### config.mk
export PLATFORM = asap7
export DESIGN_NAME = nn_host_ctrl
export DESIGN_NICKNAME = d
export VERILOG_FILES = /design/src/rtl/nn_host_ctrl.sv
export SDC_FILE = /design/constraint.sdc
export NUM_CORES = 1
export LEC_CHECK = 0
export BUFFER_PORTS_ARGS = -buffer_cell BUFx3_ASAP7_75t_R
export CAP_MARGIN = 15
export CORE_MARGIN = 3
export CORE_UTILIZATION = 45
export CORNER = BC
export CTS_CLUSTER_DIAMETER = 15
export DETAILED_ROUTE_END_ITERATION = 10
export GPL_TIMING_DRIVEN = 0
export PLACE_DENSITY = 0.68
export SYNTH_ARGS = -nofsm -noshare
export SYNTH_HDL_FRONTEND = slang
export SYNTH_SLANG_ARGS = --single-unit
### constraint.sdc
# times in ps, capacitances in fF
create_clock -name clk -period 1140 [get_ports clk]
set_input_delay 285 -clock clk [delete_from_list [all_inputs] [get_ports clk]]
set_output_delay 285 -clock clk [all_outputs]
set_load 2 [all_outputs]
### src/rtl/nn_host_ctrl.sv
// nn_host_ctrl: byte-stream host FSM that loads weights/pixels into the network, pulses learn/classify and returns the result.
// Last pixel byte to res_valid is RESULT_LAT+2 cycles; res held until res_ready; define NN_HOST_CMD_ERR_EN to add the err pulse.
module nn_host_ctrl #(
  parameter int RESULT_LAT = 4
) (
  input  logic            clk,
  input  logic            rst,
  input  logic            in_valid,
  output logic            in_ready,
  input  logic [7:0]      in_data,
  output logic [3:0][7:0] pixels,
  output logic [31:0]     KIDATA1,
  output logic [31:0]     KIDATA2,
  output logic [31:0]     W1IDATA1,
  output logic [31:0]     W1IDATA2,
  output logic [31:0]     W2IDATA1,
  output logic [31:0]     W2IDATA2,
  output logic            learn,
  output logic            classify,
  input  logic [7:0]      result,
  output logic            res_valid,
  input  logic            res_ready,
  output logic [7:0]      res_data,
`ifdef NN_HOST_CMD_ERR_EN
  output logic            err,
`endif
  output logic            busy
);

  typedef enum logic [2:0] {
    IDLE,
    LOAD_W,
    LEARN,
    LOAD_PIX,
    CLASSIFY,
    WAIT,
    RESP
  } state_t;

  localparam logic [7:0] OP_LOAD_W   = 8'h01;
  localparam logic [7:0] OP_LOAD_PIX = 8'h02;
  localparam logic [7:0] WAIT_INIT   = 8'(RESULT_LAT);

  state_t               r_state;
  logic [4:0]           r_cnt;
  logic [7:0]           r_wait;
  logic [5:0][3:0][7:0] r_wsh;
  logic [5:0][3:0][7:0] w_wsh;
  logic [3:0][7:0]      r_psh;
  logic [3:0][7:0]      w_psh;
  logic [5:0][31:0]     r_w;
  logic [3:0][7:0]      r_pix;
  logic                 r_learn;
  logic                 r_classify;
  logic                 r_res_valid;
  logic [7:0]           r_res_data;
  logic                 w_acc;

  assign in_ready = (r_state == IDLE) || (r_state == LOAD_W) || (r_state == LOAD_PIX);
  assign w_acc    = in_valid && in_ready;
  assign busy     = (r_state != IDLE);

  // Shadow view including the byte being accepted this cycle, so the final byte lands in the commit.
  always_comb begin
    w_wsh = r_wsh;
    w_psh = r_psh;
    if (w_acc && (r_state == LOAD_W)) begin
      w_wsh[r_cnt[4:2]][r_cnt[1:0]] = in_data;
    end
    if (w_acc && (r_state == LOAD_PIX)) begin
      w_psh[r_cnt[1:0]] = in_data;
    end
  end

  always_ff @(posedge clk or posedge rst) begin
    if (rst) begin
      r_state     <= IDLE;
      r_cnt       <= '0;
      r_wait      <= '0;
      r_wsh       <= '0;
      r_psh       <= '0;
      r_w         <= '0;
      r_pix       <= '0;
      r_learn     <= 1'b0;
      r_classify  <= 1'b0;
      r_res_valid <= 1'b0;
      r_res_data  <= '0;
    end else begin
      r_learn    <= 1'b0;
      r_classify <= 1'b0;
      r_wsh      <= w_wsh;
      r_psh      <= w_psh;
      case (r_state)
        IDLE: begin
          r_cnt <= '0;
          if (w_acc) begin
            if (in_data == OP_LOAD_W) begin
              r_state <= LOAD_W;
            end else if (in_data == OP_LOAD_PIX) begin
              r_state <= LOAD_PIX;
            end
          end
        end
        LOAD_W: begin
          if (w_acc) begin
            if (r_cnt == 5'd23) begin
              r_w     <= w_wsh;
              r_learn <= 1'b1;
              r_cnt   <= '0;
              r_state <= LEARN;
            end else begin
              r_cnt <= r_cnt + 5'd1;
            end
          end
        end
        LEARN: begin
          r_state <= IDLE;
        end
        LOAD_PIX: begin
          if (w_acc) begin
            if (r_cnt == 5'd3) begin
              r_pix      <= w_psh;
              r_classify <= 1'b1;
              r_cnt      <= '0;
              r_state    <= CLASSIFY;
            end else begin
              r_cnt <= r_cnt + 5'd1;
            end
          end
        end
        CLASSIFY: begin
          r_wait  <= WAIT_INIT;
          r_state <= WAIT;
        end
        WAIT: begin
          // Last WAIT cycle samples the network output.
          if (r_wait <= 8'd1) begin
            r_wait      <= '0;
            r_res_data  <= result;
            r_res_valid <= 1'b1;
            r_state     <= RESP;
          end else begin
            r_wait <= r_wait - 8'd1;
          end
        end
        RESP: begin
          if (res_ready) begin
            r_res_valid <= 1'b0;
            r_state     <= IDLE;
          end
        end
        default: begin
          r_state <= IDLE;
        end
      endcase
    end
  end

`ifdef NN_HOST_CMD_ERR_EN
  logic r_err;

  always_ff @(posedge clk or posedge rst) begin
    if (rst) begin
      r_err <= 1'b0;
    end else begin
      r_err <= w_acc && (r_state == IDLE) &&
               (in_data != OP_LOAD_W) && (in_data != OP_LOAD_PIX);
    end
  end

  assign err = r_err;
`endif

  assign pixels    = r_pix;
  assign KIDATA1   = r_w[0];
  assign KIDATA2   = r_w[1];
  assign W1IDATA1  = r_w[2];
  assign W1IDATA2  = r_w[3];
  assign W2IDATA1  = r_w[4];
  assign W2IDATA2  = r_w[5];
  assign learn     = r_learn;
  assign classify  = r_classify;
  assign res_valid = r_res_valid;
  assign res_data  = r_res_data;

endmodule

==> summary.md, run 1 <==
| Metric | Value |
|---|---|
| Maximum fanout along the worst path | 10 |
| Largest net degree at the start of global routing | 100 |
| Gp weighted congestion | about 0.58 |
| DP HPWL | 5.74 mm |
| Io pins | between 200 and 300 |
| Simple-gate share of the synthesized area | 13.9% |
| RSZ-0062 raised after global routing | no |
| PnR worst setup slack | ~630 ps |
| Storage element area | 174 um^2 |
| Reg2reg start | r_cnt[4] |
| Internal power | 0.929 mW |
| Clock Tree Root | BUFx8 |
| Count of cells resized by post-cts repair | 0 |
| Setup TNS | 0 ps |
| Element type at the critical path end | primary output |
| WL M2 | 2.78 mm |
| Maximum vdd drop | 1540 uV |
| Final setup vio count | 0 |
| Initial Util | 45.8% |
| Area contributors post-synth | DFFASRHQNx1 58%, AO21x1 7.0%, OA21x2 6.7%, INVx1 3.9%, NOR2x1 3.4% |
| Critical path's slowest cell | DFFASRHQNx1 |
| Area of the multi-input gates | just over 100 um^2 |
| DRT iter0 DRCs | 577 |
| Sw Pwr | about 0.43 mW |
| Area of the core | 654 um^2 |
| Fraction of layout cells with a size suffix above 1 | 27.7% |
| Post-synthesis xor/xnor area fraction | 0.0536% |
| Clock buffer depth | 3 |
| Hold depth | 1 |
| GRT Overall Usage | 8.87% |
| Hold WC Path Type | register to register |
| Clock transition at path regs | 16 ps |
| Cell depth of the worst setup path | 6 |
| Critical Path Start | r_state[0] |
| CP arrival | 223 ps |
| Gate Count Post-Synth | 1917 |
| Worst-path cell chain | BUFx6f -> INVx5 -> BUFx3 -> OA21x2 -> BUFx2 -> BUFx3 |
| Cts hold-fix bufs | 0 |
| First-pass GRT wire length | 11.3 mm |
| Clock latency on the worst-skew pair | 77 ps |
| Yosys warns | 1 |
| WL/cell | 2.66 um |
| Clk sinks | around 460 |
| Reg-to-reg endpoint | W1IDATA1[31] |
| Least-Margin Pin Slew | 280 ps |
| Largest family of logic cells by synthesized area | compound AO/OA/AOI/OAI gates |
| Most used cell, CP | BUFx3 |
| Relative slew slack | 12.4% |
| Reg power frac | 44.5% |
| DRC Markers | 0 |
| Fill cells | 3393 |
| CTS H-tree depth | 1 |
| Fmax | 1970 MHz |
| Total chip power | 1.35 mW |
| GRT overflow | 0 |
| Net switching fraction of the power | 31.4% |
| Die span in y | 31.8 um |
| PwrDens | 3760 mW/mm^2 |
| DRT Wirelength | 7.74 mm |
| Crit share post-route | 44.5% |
| Total CTS buffers | 24 |
| Logic gate share of total power | 22.8% |
| Compound-Gate Fraction of Synth Area | between 10% and 20% |
| Count of cell types in the netlist | 40 |
| Reg2Reg Setup Slack | 886 ps |
| Adder-Cell Fraction of Synth Area | 0% |
| Worst reg2reg path depth | 9 |
| ANT cells | 0 |
| Rows | 94 |
| Area share of the largest cell type after synthesis | 58.1% |
| Drt first pass iters | 4 |
| Buffers plus inverters on the worst setup path | 5 |
| Post-route ant nets | 0 |
| # port buffers | 254 |
| M4 WL | 1.07 mm |
| Final Hold Fails | 0 |
| Sequential share of the synthesized area | 58.1% |
| Setup Slack @ Placement | 670 ps |
| Yosys reg bits | 459 |
| Vias in the first global route | 18400 |
| Layout area overhead | 20.3% |
| Main synth FF type | DFFASRHQNx1 |
| Status | finished, final reports clean |
| Worst clock skew | approximately 9.5 ps |
| Top delay family on crit path | buffers and inverters |
| Crit path launch type | register |
| Setup repair bufs after CTS | 0 |
| Worst Path Required | between 800 and 900 ps |
| Most frequent cells in the layout | 459 x DFFASRHQNx1, 459 x TIEHIx1, 288 x BUFx3 |
| Fin nets | 2680 |
| CTS tree | done |
| Die X | 31.8 um |
| CP Class | register to primary output |
| Largest incremental delay on the critical path | 44 ps |
| Min Clock Period, post-route | 508 ps |
| Die ar. | 0.00101 mm^2 |
| M3 WL | 3.67 mm |
| Largest area contributor in the synthesized netlist | DFFASRHQNx1 |
| Max_cap viols | 0 |
| Via-per-instance ratio | about 7 |
| Max-slew violation count | 0 |
| Synthesized area per cell | about 0.16 um^2 |
| Leak | 207 nW |
| DR vias | 20800 |
| Clk network pwr share | 32.7% |
| Layout Utilization | 55.1% |
| Critical Path End | in_ready |
| Ys async rst share | 100% |
| Mapped Area | 299 um^2 |
==> cell usage after synthesis (8+ instances only) <==
library cell	number
AND4x2	10
AND2x2	37
AND4x1	46
BUFx6f	8
BUFx3	34
NAND2x1	58
NOR2x1	116
DFFASRHQNx1	459
OR3x1	75
AO21x1	239
OA21x2	197
AND3x1	54
AOI21x1	82
OR4x1	14
INVx1	264
OR2x2	17
OAI21x1	56
BUFx2	105
==> worst min path at each step <==
stage	slack [ps]	start	to
global route	37	r_wsh[181]	r_wsh[181]
finish	36	r_wsh[176]	r_wsh[176]
floorplan	35	r_wait[7]	r_wait[7]
global placement	36	r_wsh[167]	r_wsh[167]
CTS	36	r_wsh[181]	r_wsh[181]
detailed placement	36	r_wait[7]	r_wait[7]
==> logic make-up after synthesis <==
group | after synthesis
flops | 459
other cells | 1
buf+inv | 424
simple gates | 444
compound gates | 588
xor+xnor | 1
==> power groups by stage <==
| stage | combinational (mW) | sequential, mW | clock, mW |
|---|---|---|---|
| 2_1_floorplan | 0.247 | 0.621 | 0 |
| 3_3_place_gp | 0.300 | 0.629 | 0 |
| 3_5_place_dp | 0.306 | 0.614 | 0 |
| 4_1_cts | 0.307 | 0.603 | 0.447 |
| 5_1_grt | 0.323 | 0.606 | 0.463 |
| 6_report | 0.308 | 0.603 | 0.443 |
==> metrics by stage <==
stage          hold slack (ps)  cells  area (um^2)
2_1_floorplan             34.9   2375          319
3_3_place_gp              36.0   2865          349
3_5_place_dp              36.3   2870          350
4_1_cts                   36.4   2914          360
5_1_grt                   37.2   2914          360
6_report                  36.4   2914          360
==> state kept, by name, summed over array words and instances, names as in the netlist <==
name / count
r_wsh: 184
KIDATA1: 32
KIDATA2: 32
W1IDATA1: 32
W1IDATA2: 32
W2IDATA1: 32
W2IDATA2: 32
pixels: 32
r_psh: 24
r_wait: 8
res_data: 8
r_cnt: 5
r_state: 3
classify: 1
learn: 1
res_valid: 1
==> cell type report <==
type | count | share of cell area, %
plain buffers | 154 | 3.54
clock buffers | 36 | 2.56
clock inverters | 8 | 0.251
inverters | 270 | 3.33
multi-input cells | 1033 | 27.9
flip-flops and latches | 459 | 48.3
well taps | 236 | 1.91
tie cells | 459 | 5.57
repair buffers | 259 | 6.61
==> metal layers <==
layer | share of wire (%) | track usage [%] | vias to the layer above
M1 | - | - | 7276
M2 | 36 | 20.4 | 11800
M3 | 47 | 17.6 | 1459
M4 | 14 | 3.89 | 194
M5 | 2.8 | 1.48 | 4
M6 | 0.052 | 0 | 0
M7 | 0 | 0 | -
Power figures use the tool's default switching activity.
==> run 2, diff against run 1 <==
Settings changed: PLACE_DENSITY 0.68 to 0.66.
Clock period 1140 ps to 486 ps, I/O delays scaled along.
==> summary.md, run 2 (synthesized netlist as in run 1, its figures left out) <==
| Metric | Value |
|---|---|
| Worst clock skew | 9.66 ps |
| Die span in y | 31.8 um |
| Clk sinks | approximately 460 |
| Relative slew slack | 0.576% |
| Worst Path Required | 365 ps |
| Hold depth | 1 |
| ANT cells | 0 |
| Design area | about 360 um^2 |
| Vias in the first global route | ~18000 |
| Area of the multi-input gates | 101 um^2 |
| Setup Slack @ Placement | 179 ps |
| Gp weighted congestion | 0.583 |
| Min Clock Period, post-route | 341 ps |
| Largest net degree at the start of global routing | 153 |
| Maximum vdd drop | 3580 uV |
| Rows | 94 |
| Storage element area | 174 um^2 |
| DRT Wirelength | 7.77 mm |
| Die X | about 32 um |
| Post-route ant nets | 0 |
| Max-slew violation count | 0 |
| Final setup vio count | 0 |
| Crit share post-route | between 70 and 80% |
| Setup repair bufs after CTS | 0 |
| Drt first pass iters | 4 |
| Clock transition at path regs | 15 ps |
| Max_cap viols | 0 |
| Placed Cells | ~2900 |
| Maximum fanout along the worst path | 10 |
| Fraction of layout cells with a size suffix above 1 | 27.7% |
| Area after DPL | 350 um^2 |
| Final Hold Fails | 0 |
| PwrDens | 8960 mW/mm^2 |
| Worst reg2reg path depth | 9 |
| GRT overflow | 0 |
| Count of cells resized by post-cts repair | 0 |
| Via-per-instance ratio | 7.16 |
| Leak | 208 nW |
| Fin nets | 2680 |
| Reg2Reg Setup Slack | 232 ps |
| WL/cell | 2.67 um |
| Cell Count, Final, Fillers Out | 2915 |
| Fmax | ~2900 MHz |
| Total chip power | 3.23 mW |
| DP HPWL | 5.67 mm |
| Clock latency on the worst-skew pair | between 70 and 80 ps |
| Io pins | between 200 and 300 |
| Status | finished, final reports clean |
| Clock Tree Root | BUFx8 |
| CTS H-tree depth | 1 |
| CP Class | register to primary output |
| Initial Util | 45.8% |
| Cts hold-fix bufs | 0 |
| GRT Overall Usage | about 8.9% |
| RSZ-0062 raised after global routing | no |
| Fill cells | 3406 |
| Layout area overhead | 20.6% |
| CTS tree | done |
| DR vias | 20900 |
| DRT iter0 DRCs | slightly below 500 |
| Max reg flops | around 180 |
| Final hold slack | around 37 ps |
| Element type at the critical path end | primary output |
| # port buffers | 254 |
| Die ar. | 0.00101 mm^2 |
| DRC Markers | 0 |
| Hold WC Path Type | register to register |
| Hold EP | r_wsh[96] |
| Reg2reg start | r_cnt[4] |
| PnR worst setup slack | around 150 ps |
| Layout Utilization | 55.2% |
| Reg-to-reg endpoint | W1IDATA1[29] |
| Crit path launch type | register |
| Biggest register | r_wsh |
| CP arrival | 219 ps |
| Clock buffer depth | 3 |
| Total CTS buffers | 25 |
| Area of the core | 654 um^2 |
| First-pass GRT wire length | 11.3 mm |
| HP Start | r_wsh[96] |
| Least-Margin Pin Slew | 318 ps |
| Most frequent cells in the layout | 459 x DFFASRHQNx1, 459 x TIEHIx1, 288 x BUFx3 |
| Setup TNS | 0 ps |
==> run 2: how the worst max path moves through the flow <==
| stage | startpoint | to | slack, ps | depth (start not counted) |
|---|---|---|---|---|
| after global routing | r_state[0] | in_ready | 135 | 6 |
| after global placement | rst | KIDATA2[12] | -68 | 2 |
| after detailed placement | in_valid | W1IDATA1[0] | 179 | 8 |
| after floorplan | rst | KIDATA1[0] | 76 | 1 |
| final | r_state[0] | in_ready | 145 | 6 |
| after CTS | r_state[0] | in_ready | 143 | 6 |
==> run 2: cell type report <==
type	count	share of cell area (%)
multi-input combinational	1033	27.9
sequential	459	48.2
clock inverter	9	0.303
clock buffer	37	2.69
inverter	270	3.35
tap	236	1.91
timing repair buffer	258	6.60
buffer	154	3.53
tie	459	5.56
==> run 2: routing by layer <==
layer  vias up  GRT usage (%)  wire [um]
M7           -              0          0
M6           0              0          0
M5           0           1.26        180
M4         188           3.68       1040
M3        1406           17.6       3710
M2       12000           20.8       2840
M1        7277              -          -
==> run 2: where the power goes <==
| part | switching, mW | internal (mW) | leakage [nW] |
|---|---|---|---|
| logic | 0.407 | 0.318 | 144 |
| clock network | 0.517 | 0.577 | 10.3 |
| registers | 0.0912 | 1.32 | 53.7 |
| total | 1.02 | 2.22 | 208 |
==> run 2: critical path: stages, from the launching register on <==
cell         delay (ps)
DFFASRHQNx1          43
BUFx6f               19
INVx5                 9
BUFx3                19
OA21x2               19
BUFx2                16
BUFx3                16
